## src/rtl/line_burst_adaptor.sv

```systemverilog
// line_burst_adaptor: converts single 256-bit cache line requests into
// 4-beat x 64-bit memory bursts (fill and write-back).
// Optional beat-gap timeout abort is built when LINE_BURST_ADAPTOR_TIMEOUT_EN
// is defined; TIMEOUT_CYCLES sets the allowed idle cycles between beats.
module line_burst_adaptor #(
  parameter int unsigned TIMEOUT_CYCLES = 255
) (
  input  logic         clk,
  input  logic         rst,
  input  logic [31:0]  address_i,
  input  logic         read_i,
  input  logic         write_i,
  input  logic [255:0] line_i,
  output logic [255:0] line_o,
  output logic         resp_o,
  output logic         err_o,
  output logic [31:0]  address_o,
  output logic         read_o,
  output logic         write_o,
  output logic [63:0]  burst_o,
  input  logic [63:0]  burst_i,
  input  logic         resp_i
);

  typedef enum logic [1:0] {IDLE, READ, WRITE, DONE} state_e;

  state_e         state_q, state_d;
  logic [1:0]     k_q, k_d;
  logic [255:0]   line_q, line_d;
  logic [255:0]   buf_q, buf_d;
  logic [31:0]    addr_q, addr_d;
`ifdef LINE_BURST_ADAPTOR_TIMEOUT_EN
  logic [31:0]    cnt_q, cnt_d;
  logic           err_q, err_d;
`endif

  // Next-state: request acceptance, beat collection and completion.
  always_comb begin
    state_d = state_q;
    k_d     = k_q;
    line_d  = line_q;
    buf_d   = buf_q;
    addr_d  = addr_q;
`ifdef LINE_BURST_ADAPTOR_TIMEOUT_EN
    cnt_d   = cnt_q;
    err_d   = 1'b0;
`endif
    unique case (state_q)
      IDLE: begin
        if (read_i) begin
          addr_d  = {address_i[31:5], 5'b0};
          k_d     = '0;
          state_d = READ;
`ifdef LINE_BURST_ADAPTOR_TIMEOUT_EN
          cnt_d   = '0;
`endif
        end else if (write_i) begin
          addr_d  = {address_i[31:5], 5'b0};
          buf_d   = line_i;
          k_d     = '0;
          state_d = WRITE;
`ifdef LINE_BURST_ADAPTOR_TIMEOUT_EN
          cnt_d   = '0;
`endif
        end
      end
      READ, WRITE: begin
        if (resp_i) begin
          if (state_q == READ) begin
            line_d[{k_q, 6'b0} +: 64] = burst_i;
          end
          // k wraps 3->0 exactly on the DONE transition.
          k_d = k_q + 2'd1;
          if (k_q == 2'd3) begin
            state_d = DONE;
          end
`ifdef LINE_BURST_ADAPTOR_TIMEOUT_EN
          cnt_d = '0;
        end else begin
          cnt_d = cnt_q + 32'd1;
          if (cnt_q == TIMEOUT_CYCLES - 32'd1) begin
            state_d = DONE;
            err_d   = 1'b1;
            k_d     = '0;
          end
`endif
        end
      end
      DONE: begin
        state_d = IDLE;
      end
      default: state_d = IDLE;
    endcase
  end

  // State and datapath registers with asynchronous reset.
  always_ff @(posedge clk or posedge rst) begin
    if (rst) begin
      state_q <= IDLE;
      k_q     <= '0;
      line_q  <= '0;
      buf_q   <= '0;
      addr_q  <= '0;
`ifdef LINE_BURST_ADAPTOR_TIMEOUT_EN
      cnt_q   <= '0;
      err_q   <= 1'b0;
`endif
    end else begin
      state_q <= state_d;
      k_q     <= k_d;
      line_q  <= line_d;
      buf_q   <= buf_d;
      addr_q  <= addr_d;
`ifdef LINE_BURST_ADAPTOR_TIMEOUT_EN
      cnt_q   <= cnt_d;
      err_q   <= err_d;
`endif
    end
  end

  assign line_o    = line_q;
  assign address_o = addr_q;
  assign read_o    = (state_q == READ);
  assign write_o   = (state_q == WRITE);
  assign resp_o    = (state_q == DONE);
  assign burst_o   = buf_q[{k_q, 6'b0} +: 64];
`ifdef LINE_BURST_ADAPTOR_TIMEOUT_EN
  assign err_o     = err_q;
`else
  assign err_o     = 1'b0;
`endif

endmodule

```

## config.mk

```make
export PLATFORM = ihp-sg13g2
export DESIGN_NAME = line_burst_adaptor
export DESIGN_NICKNAME = d
export VERILOG_FILES = /design/src/rtl/line_burst_adaptor.sv
export SDC_FILE = /design/constraint.sdc
export NUM_CORES = 1
export LEC_CHECK = 0
export BUFFER_PORTS_ARGS = -buffer_cell sg13g2_buf_2
export CAP_MARGIN = 0
export CORE_ASPECT_RATIO = 0.5
export CORE_MARGIN = 25
export CORE_UTILIZATION = 25
export CTS_CLUSTER_DIAMETER = 30
export DETAILED_ROUTE_END_ITERATION = 16
export HOLD_SLACK_MARGIN = 0.15
export PLACE_DENSITY_LB_ADDON = 0.25
export SYNTH_ARGS = -nofsm -noshare
export SYNTH_HDL_FRONTEND = slang
export SYNTH_SLANG_ARGS = --single-unit
```

## constraint.sdc

```tcl
create_clock -name clk -period 13.38 [get_ports clk]
set_input_delay 0.669 -clock clk [delete_from_list [all_inputs] [get_ports clk]]
set_output_delay 0.669 -clock clk [all_outputs]
set_load 0.05 [all_outputs]
```

==> run_results.csv, run 1 <==
group,metric,value,unit
synth,post-synth-top-area-fraction,0.655,
synth,syn_area_per_cell,32.2,µm²
drt,metal4RoutedLength,2320,µm
floorplanning,die_w,620,µm
drt,wl_per_cell,48.2,µm
placement,port_buffers,701,
placement,place_congestion,0.455,
worst_setup_path,worst_ep_arrival_time,2.64,ns
synth,yosys-top-cells-area,"dfrbpq_1 (66%), mux2_1 (24%), mux4_1 (6.0%)",
timing,finalCritPeriodShare,0.248,
timing,drv_slew,0,
power_and_ir_drop,ir_drop,1.54,mV
worst_setup_path,cp-start-kind,"register",
synth,synthCells,1262,
run_status,status,"complete, but fails checks",
final_layout,area_growth,37.8,%
timing,tns,0,ns
floorplanning,nWellTaps,0,
timing,maxSlewHeadroom,0.826,
floorplanning,fp.dieH,335,µm
floorplanning,start_util,0.252,
clock_network,htreeDepth,5,
clock_network,cts_buffers,175,
global_routing,grt_pass1_wl,152000,µm
clock_network,cts_tree,"done",
timing,drv_fanout,1,
synth,synth_most_common_cell,"dfrbpq_1",
global_routing,grt_pass1_vias,15769,
timing,fin_hold_ws,0.312,ns
worst_setup_path,crit_fanout,8,
timing,worstMarginPinSlew,0.437,ns
final_layout,final_core_util,0.347,
clock_network,holdBufCountCts,0,
timing,finalClockSkew,0.0115,ns
timing,rsz0062_at_grt,"no",
drt,drt-metal2-wl,79200,µm
power_and_ir_drop,finalPower,0.00914,W
clock_network,cts_root_buf,"buf_16",
min_path,hold_path_class,"reg2reg",
synth,syn_area,40600,µm²
drt,wl_metal3,30900,µm
synth,synthFlopType,"dfrbpq_1",
clock_network,cts_setup_buffers,0,
worst_setup_path,cp-end-kind,"output port",
global_routing,grt.overflow.total,0,
run_status,violations,"fanout limit",
placement,hpwl,91200,µm
drt,first_pass_iters,4,
floorplanning,die_area,208000,µm²
final_layout,antenna_cells,0,
floorplanning,io_pins,713,
timing,hold_violations,0,
power_and_ir_drop,power_leakage,7130,nW
job,drv_cap,0,
floorplanning,core,161000,µm²
clock_network,clock_latency,0.40,ns
synth,ys_warn_count,1,
clock_network,cts.sinks,543,
drt,vias,14226,
synth,synth_top_area_cell,"dfrbpq_1",
timing,finalSetupViolCount,0,
drt,final_antenna_net_count,0,
worst_setup_path,worstSetupPathType,"reg2out",
final_layout,nNetsFinal,2611,
clock_network,clkTransAtPathRegs,0.02,ns
drt,wl,112000,µm
global_routing,grt_max_degree,17,
clock_network,post_cts_resize_count,0,
drt,viasPerCell,6.10,
final_layout,drive_gt1_frac,0.402,
synth,ys_ff_latch,543,
power_and_ir_drop,power_per_cell_area,163,nW/µm²
synth,ys_types,25,
clock_network,clockBufferDepth,4,
synth,ys_seq_area_frac,0.655,
global_routing,grt.total_usage,0.0676,
drt,dr.first_iter.drc_count,906,
global_routing,antenna_found_initial,0,
drt,drc_errors,0,
worst_setup_path,worstPathRequired,12.71,ns
floorplanning,rows,75,
synth,synth_top_cells_by_count,"dfrbpq_1 (543), mux2_1 (540), mux4_1 (64)",
timing,period_needed,3.31,ns
timing,clock.fmax,302,MHz
[per-layer routing]
metal	GRT usage	share of wire
Metal5	0	0.000053
Metal3	0.0699	0.27
Metal2	0.215	0.70
Metal4	0.000378	0.021
[kinds of logic (layout without fill, tap and decap cells)]
family,after synthesis,count (layout),share of synthesized area
muxes,604,604,0.301
DFF,543,543,0.655
buffers and inverters,87,1153,0.0366
and+or+nand+nor,20,20,0.00478
AOI/OAI and AO/OA,5,5,0.00125
xor gates and xnor gates,2,2,0.000715
other,1,6,0.000179
[layout by cell type, fill, tap and decap left out, drive strengths merged]
cell / instances
nand2b: 1
o21ai: 2
buf: 1092
dfrbpq: 543
xnor2: 1
nor3: 2
a22oi: 1
mux4: 64
mux2: 540
xor2: 1
nand4: 1
and2: 3
or2: 2
inv: 61
a21oi: 1
tielo: 6
nand3b: 2
a21o: 1
nor2: 4
nor2b: 3
nand2: 2
[final timing paths]
path,cells past startpoint,end,slack [ns],from
min in group asynchronous,2,buf_q[64],0.59,rst
max reg2reg,11,buf_q[42],10.70,state_q[0]
min reg2reg,1,line_o[43],0.31,line_o[43]
max in group asynchronous,10,line_o[112],10.80,rst
max,7,burst_o[8],10.07,k_q[1]
min,1,line_o[43],0.31,line_o[43]
[registers in the layout, indices dropped and copies added, names as in the netlist]
name       flops
address_o     27
buf_q        256
k_q            2
line_o       256
state_q        2
[per-stage QoR]
step                cell area, µm²  std cells  setup slack [ns]
floorplan                    40600       1267              3.39
global placement             46900       2077             10.07
detailed placement           46900       2077             10.07
CTS                          55900       2333              9.93
global route                 55900       2333              9.79
finish                       55900       2333             10.07
[worst max-delay path, cell delays in order (launching register included)]
cell and delay, ns:
dfrbpq_1 0.24, buf_1 0.22, buf_1 0.31, buf_1 0.31
buf_1 0.32, buf_1 0.36, mux4_1 0.33, buf_2 0.15
[report_power, final]
group | internal [W] | total, W | switching [W]
combinational | 0.00107 | 0.00274 | 0.00167
sequential | 0.00331 | 0.00358 | 0.000272
clock | 0.00207 | 0.00282 | 0.000746
[final cells by class]
type,count,area [µm²]
clock buffers,197,8590
clock inverters,59,425
fillers,9844,105000
inverters,2,10.9
multi-input cells,631,12500
flip-flops and latches,543,26600
tie cells,6,43.5
repair buffers,895,7770
Power figures use the tool's default switching activity.
==> run 2: changes to the inputs <==
clock period = 3.4 ns   (was 13.38 ns; I/O delays follow)
==> run 2 against run 1 <==
The run still ends with fanout limit unresolved. Routed wire length grew 5.8%. Clock-buffer cell count rose by 7. Hold slack worse by 0.099 ns. First-iteration DRC count is 29% higher. Non-clock buffer count up 361. Clock skew rose by 0.0049 ns. Sequential share of layout area down 4.5 points. Total power increased to 4.0 times the previous value. Largest power group unchanged.
==> run_results.csv, run 2 (same netlist as run 1, synthesis figures left out) <==
group,metric,value,unit
run_status,status,"complete, but fails checks",
run_status,violations,"fanout limit",
worst_setup_path,r2r_cells,6,
drt,first_pass_iters,4,
timing,drv_slew,0,
worst_setup_path,path_cells,"buf_1 -> buf_1 -> buf_1 -> mux4_1 -> buf_2",
timing,drv_fanout,1,
worst_setup_path,r2r_setup_slack,1.40,ns
final_layout,final_cell_mix,"buf_2 (710), dfrbpq_1 (543), mux2_1 (540), dlygate4sd3_1 (350), buf_1 (195)",
final_layout,nNetsFinal,2969,
placement,dp_slack,1.30,ns
final_layout,area_growth,52.3,%
global_routing,antenna_found_initial,0,
drt,viasPerCell,5.90,
worst_setup_path,worst_ep_arrival_time,2.26,ns
worst_setup_path,crit_family,"buffers and inverters",
floorplanning,fp.dieH,335,µm
clock_network,clock_latency,0.40,ns
global_routing,grt_pass1_vias,17354,
clock_network,cts.sinks,543,
worst_setup_path,cpMostUsedCell,"buf_1",
timing,rsz0062_at_grt,"no",
drt,wl,119000,µm
drt,wl_per_cell,44.2,µm
floorplanning,die_w,620,µm
worst_setup_path,r2r_end,"line_o[185]",
timing,finalSetupViolCount,0,
floorplanning,die_area,208000,µm²
global_routing,grt_pass1_wl,162000,µm
final_layout,nFillCells,9457,
worst_setup_path,worstPathRequired,3.23,ns
final_layout,stdcell_count,2692,
power_and_ir_drop,power_per_cell_area,588,nW/µm²
job,drv_cap,0,
drt,vias,15878,
timing,tns,0,ns
timing,clock.fmax,411,MHz
worst_setup_path,worstSetupPathType,"reg2out",
worst_setup_path,cp-start-kind,"register",
placement,port_buffers,701,
worst_setup_path,crit_slowest_cell,"buf_1",
floorplanning,start_util,0.252,
timing,maxSlewHeadroom,0.800,
worst_setup_path,r2r-start,"state_q[0]",
power_and_ir_drop,power_leakage,6890,nW
final_layout,final_common_cell,"buf_2",
floorplanning,io_pins,713,
floorplanning,nWellTaps,0,
worst_setup_path,cp-end-kind,"output port",
final_layout,drive_gt1_frac,0.352,
global_routing,grt.overflow.total,0,
min_path,hold_path_class,"in2async",
timing,finalCritPeriodShare,0.715,
placement,dp_cells,2088,
drt,drc_errors,0,
clock_network,cts_buffers,172,
clock_network,htreeDepth,5,
drt,final_antenna_net_count,0,
clock_network,clockBufferDepth,4,
placement,place_congestion,0.459,
timing,hold_violations,0,
drt,dr.first_iter.drc_count,1166,
final_layout,final_core_util,0.383,
worst_setup_path,cp_num_buf_inv,4,
timing,worstMarginPinSlew,0.501,ns
global_routing,grt_max_degree,17,
timing,setup_slack,0.969,ns
clock_network,cts_root_buf,"buf_16",
clock_network,cts_setup_buffers,0,
timing,finalClockSkew,0.0164,ns
final_layout,antenna_cells,0,
clock_network,clkTransAtPathRegs,0.02,ns
worst_setup_path,crit_fanout,8,
worst_setup_path,crit_path_max_incr_delay,0.43,ns
timing,period_needed,2.43,ns
clock_network,cts_tree,"done",
global_routing,grt.total_usage,0.0715,
floorplanning,rows,75,
placement,hpwl,92800,µm
power_and_ir_drop,ir_drop,6.56,mV
floorplanning,core,161000,µm²
## run 2: cell types whose count changed in the layout (fill, tap and decap cells not counted)
cell / before / now
inv_4: 9 / 6
inv_2: 30 / 24
dlygate4sd3_1: 0 / 350
buf_1: 194 / 195
buf_16: 181 / 180
buf_2: 701 / 710
buf_8: 16 / 25
## run 2: area by class of cell
type | count | area [µm²] | share of cell area
Sequential cell | 543 | 26600 | 0.430
Multi-Input combinational cell | 631 | 12500 | 0.202
Timing Repair Buffer | 1256 | 13600 | 0.220
Tie cell | 6 | 43.5 | 0.000704
Clock inverter | 50 | 343 | 0.00555
Clock buffer | 204 | 8730 | 0.141
Inverter | 2 | 16.3 | 0.000264
## run 2: worst max path at each step
stage	slack, ns	cells after the start	from	end
final	0.97	5	k_q[0]	burst_o[27]
after detailed placement	1.30	5	k_q[0]	burst_o[27]
after floorplan	0.70	1	rst	address_o[10]
after CTS	0.84	5	k_q[0]	burst_o[27]
after global routing	0.76	5	k_q[0]	burst_o[27]
after global placement	1.32	5	k_q[0]	burst_o[26]
## run 2: power breakdown
| group | switching (W) | internal [W] |
|---|---|---|
| registers | 0.00108 | 0.0130 |
| clock network | 0.00292 | 0.00826 |
| logic | 0.00665 | 0.00443 |
## run 2: tightest hold or removal path: stages
cell and delay (ns):
buf_2 0.07, inv_4 0.07, buf_2 0.17
## run 2: per-stage QoR
step	hold WS [ns]	instance area (µm²)	total power, W
floorplan	0.278	40600	0.0217
finish	0.213	61800	0.0364
CTS	0.200	61800	0.0366
global route	0.207	61800	0.0376
global placement	0.291	47100	0.0251
detailed placement	0.309	47100	0.0251
## run 2: timing repair
item	CTS	global route
hold buffers	350	0
endpoints found under the hold margin	543	0
endpoints found under the setup margin	0	0
resized for setup	0	0
## run 2: routing by layer
layer	vias up	part of all wire	wire, µm	GRT usage
Metal3	238	0.28	33100	0.0747
Metal1	7918	-	-	-
Metal4	0	0.025	2950	0.00207
Metal2	7722	0.70	82900	0.225
Metal5	-	0	0	0
==> run 3: changes to the inputs <==
clock period = 2 ns   (was 3.4 ns; I/O delays follow)
==> run 3 against run 2 <==
The run still ends with fanout limit unresolved. Sequential cell count stayed put. Cell area grew 0.40%. Register-to-register slack got worse by 0.99 ns. Utilization is 0.16 points higher. Critical path type unchanged. Largest cell class unchanged.
==> run_results.csv, run 3 (same netlist as run 1, synthesis figures left out) <==
group,metric,value,unit
timing,fin_hold_ws,0.265,ns
final_layout,drive_gt1_frac,0.364,
final_layout,final_common_cell,"buf_2",
clock_network,clockBufferDepth,4,
drt,viasPerCell,5.91,
placement,hpwl,92800,µm
drt,wl,118000,µm
placement,dp_slack,0.364,ns
clock_network,htreeDepth,5,
clock_network,clock_latency,0.39,ns
clock_network,clkTransAtPathRegs,0.02,ns
clock_network,cts_setup_buffers,0,
floorplanning,die_w,620,µm
global_routing,grt.overflow.total,0,
global_routing,antenna_found_initial,0,
global_routing,grt_max_degree,17,
power_and_ir_drop,power_leakage,6860,nW
clock_network,cts_tree,"done",
power_and_ir_drop,ir_drop,15.0,mV
global_routing,grt.total_usage,0.0706,
worst_setup_path,worstSetupPathType,"reg2out",
min_path,hold_path_class,"in2reg",
power_and_ir_drop,power_per_cell_area,994,nW/µm²
global_routing,grt_pass1_vias,17505,
timing,hold_violations,0,
drt,final_antenna_net_count,0,
clock_network,cts_root_buf,"buf_16",
floorplanning,core,161000,µm²
worst_setup_path,crit_fanout,8,
drt,wl_metal3,33100,µm
final_layout,final_cell_mix,"buf_2 (742), dfrbpq_1 (543), mux2_1 (540), dlygate4sd3_1 (351), buf_16 (181)",
clock_network,cts.sinks,543,
final_layout,antenna_cells,0,
clock_network,cts_buffers,167,
job,drv_cap,0,
global_routing,grt_pass1_wl,161000,µm
worst_setup_path,cp-end-kind,"output port",
floorplanning,fp.dieH,335,µm
placement,place_congestion,0.457,
drt,metal4RoutedLength,3490,µm
final_layout,nNetsFinal,2988,
power_and_ir_drop,seq_power_share,0.390,
placement,port_buffers,701,
timing,period_needed,1.85,ns
timing,rsz0062_at_grt,"no",
power_and_ir_drop,clockPowerShare,0.303,
final_layout,nFillCells,9495,
timing,finalSetupViolCount,0,
power_and_ir_drop,swShare,0.294,
timing,clock.fmax,541,MHz
timing,maxSlewHeadroom,0.816,
floorplanning,die_area,208000,µm²
run_status,status,"complete, but fails checks",
worst_setup_path,cp-start-kind,"register",
drt,first_pass_iters,5,
floorplanning,rows,75,
power_and_ir_drop,pwr-share-comb,0.307,
power_and_ir_drop,p_switching,0.0181,W
drt,vias,16032,
worst_setup_path,worst_ep_arrival_time,1.75,ns
placement,dp_cells,2111,
drt,drc_errors,0,
drt,wl_per_cell,43.7,µm
floorplanning,nWellTaps,0,
drt,dr.first_iter.drc_count,1031,
final_layout,area_growth,52.9,%
final_layout,stdcell_count,2713,
drt,drt-metal2-wl,81900,µm
drt,top_layer,"Metal4",
timing,drv_slew,0,
floorplanning,start_util,0.252,
timing,finalCritPeriodShare,0.925,
power_and_ir_drop,intPower,0.0435,W
timing,worstMarginPinSlew,0.462,ns
timing,finalClockSkew,0.0110,ns
timing,tns,0,ns
timing,drv_fanout,1,
run_status,violations,"fanout limit",
timing,setup_slack,0.150,ns
floorplanning,io_pins,713,
worst_setup_path,worstPathRequired,1.90,ns
## run 3: cell types whose count changed in the layout (fill, tap and decap cells not counted)
cell | previous run | this run
buf_2 | 710 | 742
buf_1 | 195 | 173
buf_4 | 0 | 9
buf_8 | 25 | 19
inv_4 | 6 | 11
inv_1 | 22 | 24
inv_2 | 24 | 22
buf_16 | 180 | 181
dlygate4sd3_1 | 350 | 351
inv_8 | 0 | 1
## run 3: power groups by stage
stage | clock (W) | combinational, W | sequential (W)
after floorplan | 0 | 0.00861 | 0.0282
after global placement | 0 | 0.0187 | 0.0241
after detailed placement | 0 | 0.0186 | 0.0241
after CTS | 0.0188 | 0.0191 | 0.0241
after global routing | 0.0194 | 0.0198 | 0.0245
final | 0.0187 | 0.0189 | 0.0240
## run 3: final timing paths
kind	startpoint	to	slack, ns	cells after the start
worst max-delay path	k_q[0]	burst_o[44]	0.15	5
worst min-delay path	line_i[235]	buf_q[235]	0.27	3
worst max register to register	state_q[0]	line_o[186]	0.41	6
worst min register to register	line_o[38]	line_o[38]	0.31	1
max in group asynchronous	rst	buf_q[161]	0.91	7
min in group asynchronous	rst	line_o[126]	0.46	4
## run 3: per-layer routing
| metal | vias to the layer above | global-route usage |
|---|---|---|
| Metal4 | 0 | 0.00284 |
| Metal3 | 255 | 0.0751 |
| Metal5 | - | 0 |
| Metal1 | 7966 | - |
| Metal2 | 7811 | 0.220 |
## run 3: what timing repair did
action	4_1_cts	5_1_grt
endpoints found under the setup margin	0	16
hold buffers	351	0
resized for setup	0	4
hold endpoints to repair	560	0
## run 3: critical path, cell delays in order, from the launching register on
cell	delay (ns)
dfrbpq_1	0.29
buf_8	0.14
buf_2	0.16
buf_2	0.27
mux4_1	0.34
buf_2	0.17
## run 3: cell type report
cell class	count	area, µm²	share of cell area
timing repair buffer	1280	14000	0.225
clock buffer	195	8540	0.138
tie	6	43.5	0.000701
inverter	2	23.6	0.000380
clock inverter	56	405	0.00652
multi-input combinational	631	12500	0.201
sequential	543	26600	0.428
## run 3: per-stage QoR
stage,area (µm²),total power (W),util
2_1_floorplan,40700,0.0368,-
3_3_place_gp,47400,0.0427,0.294
3_5_place_dp,47400,0.0428,0.294
4_1_cts,62100,0.0621,0.385
5_1_grt,62100,0.0637,0.385
6_report,62100,0.0617,0.385
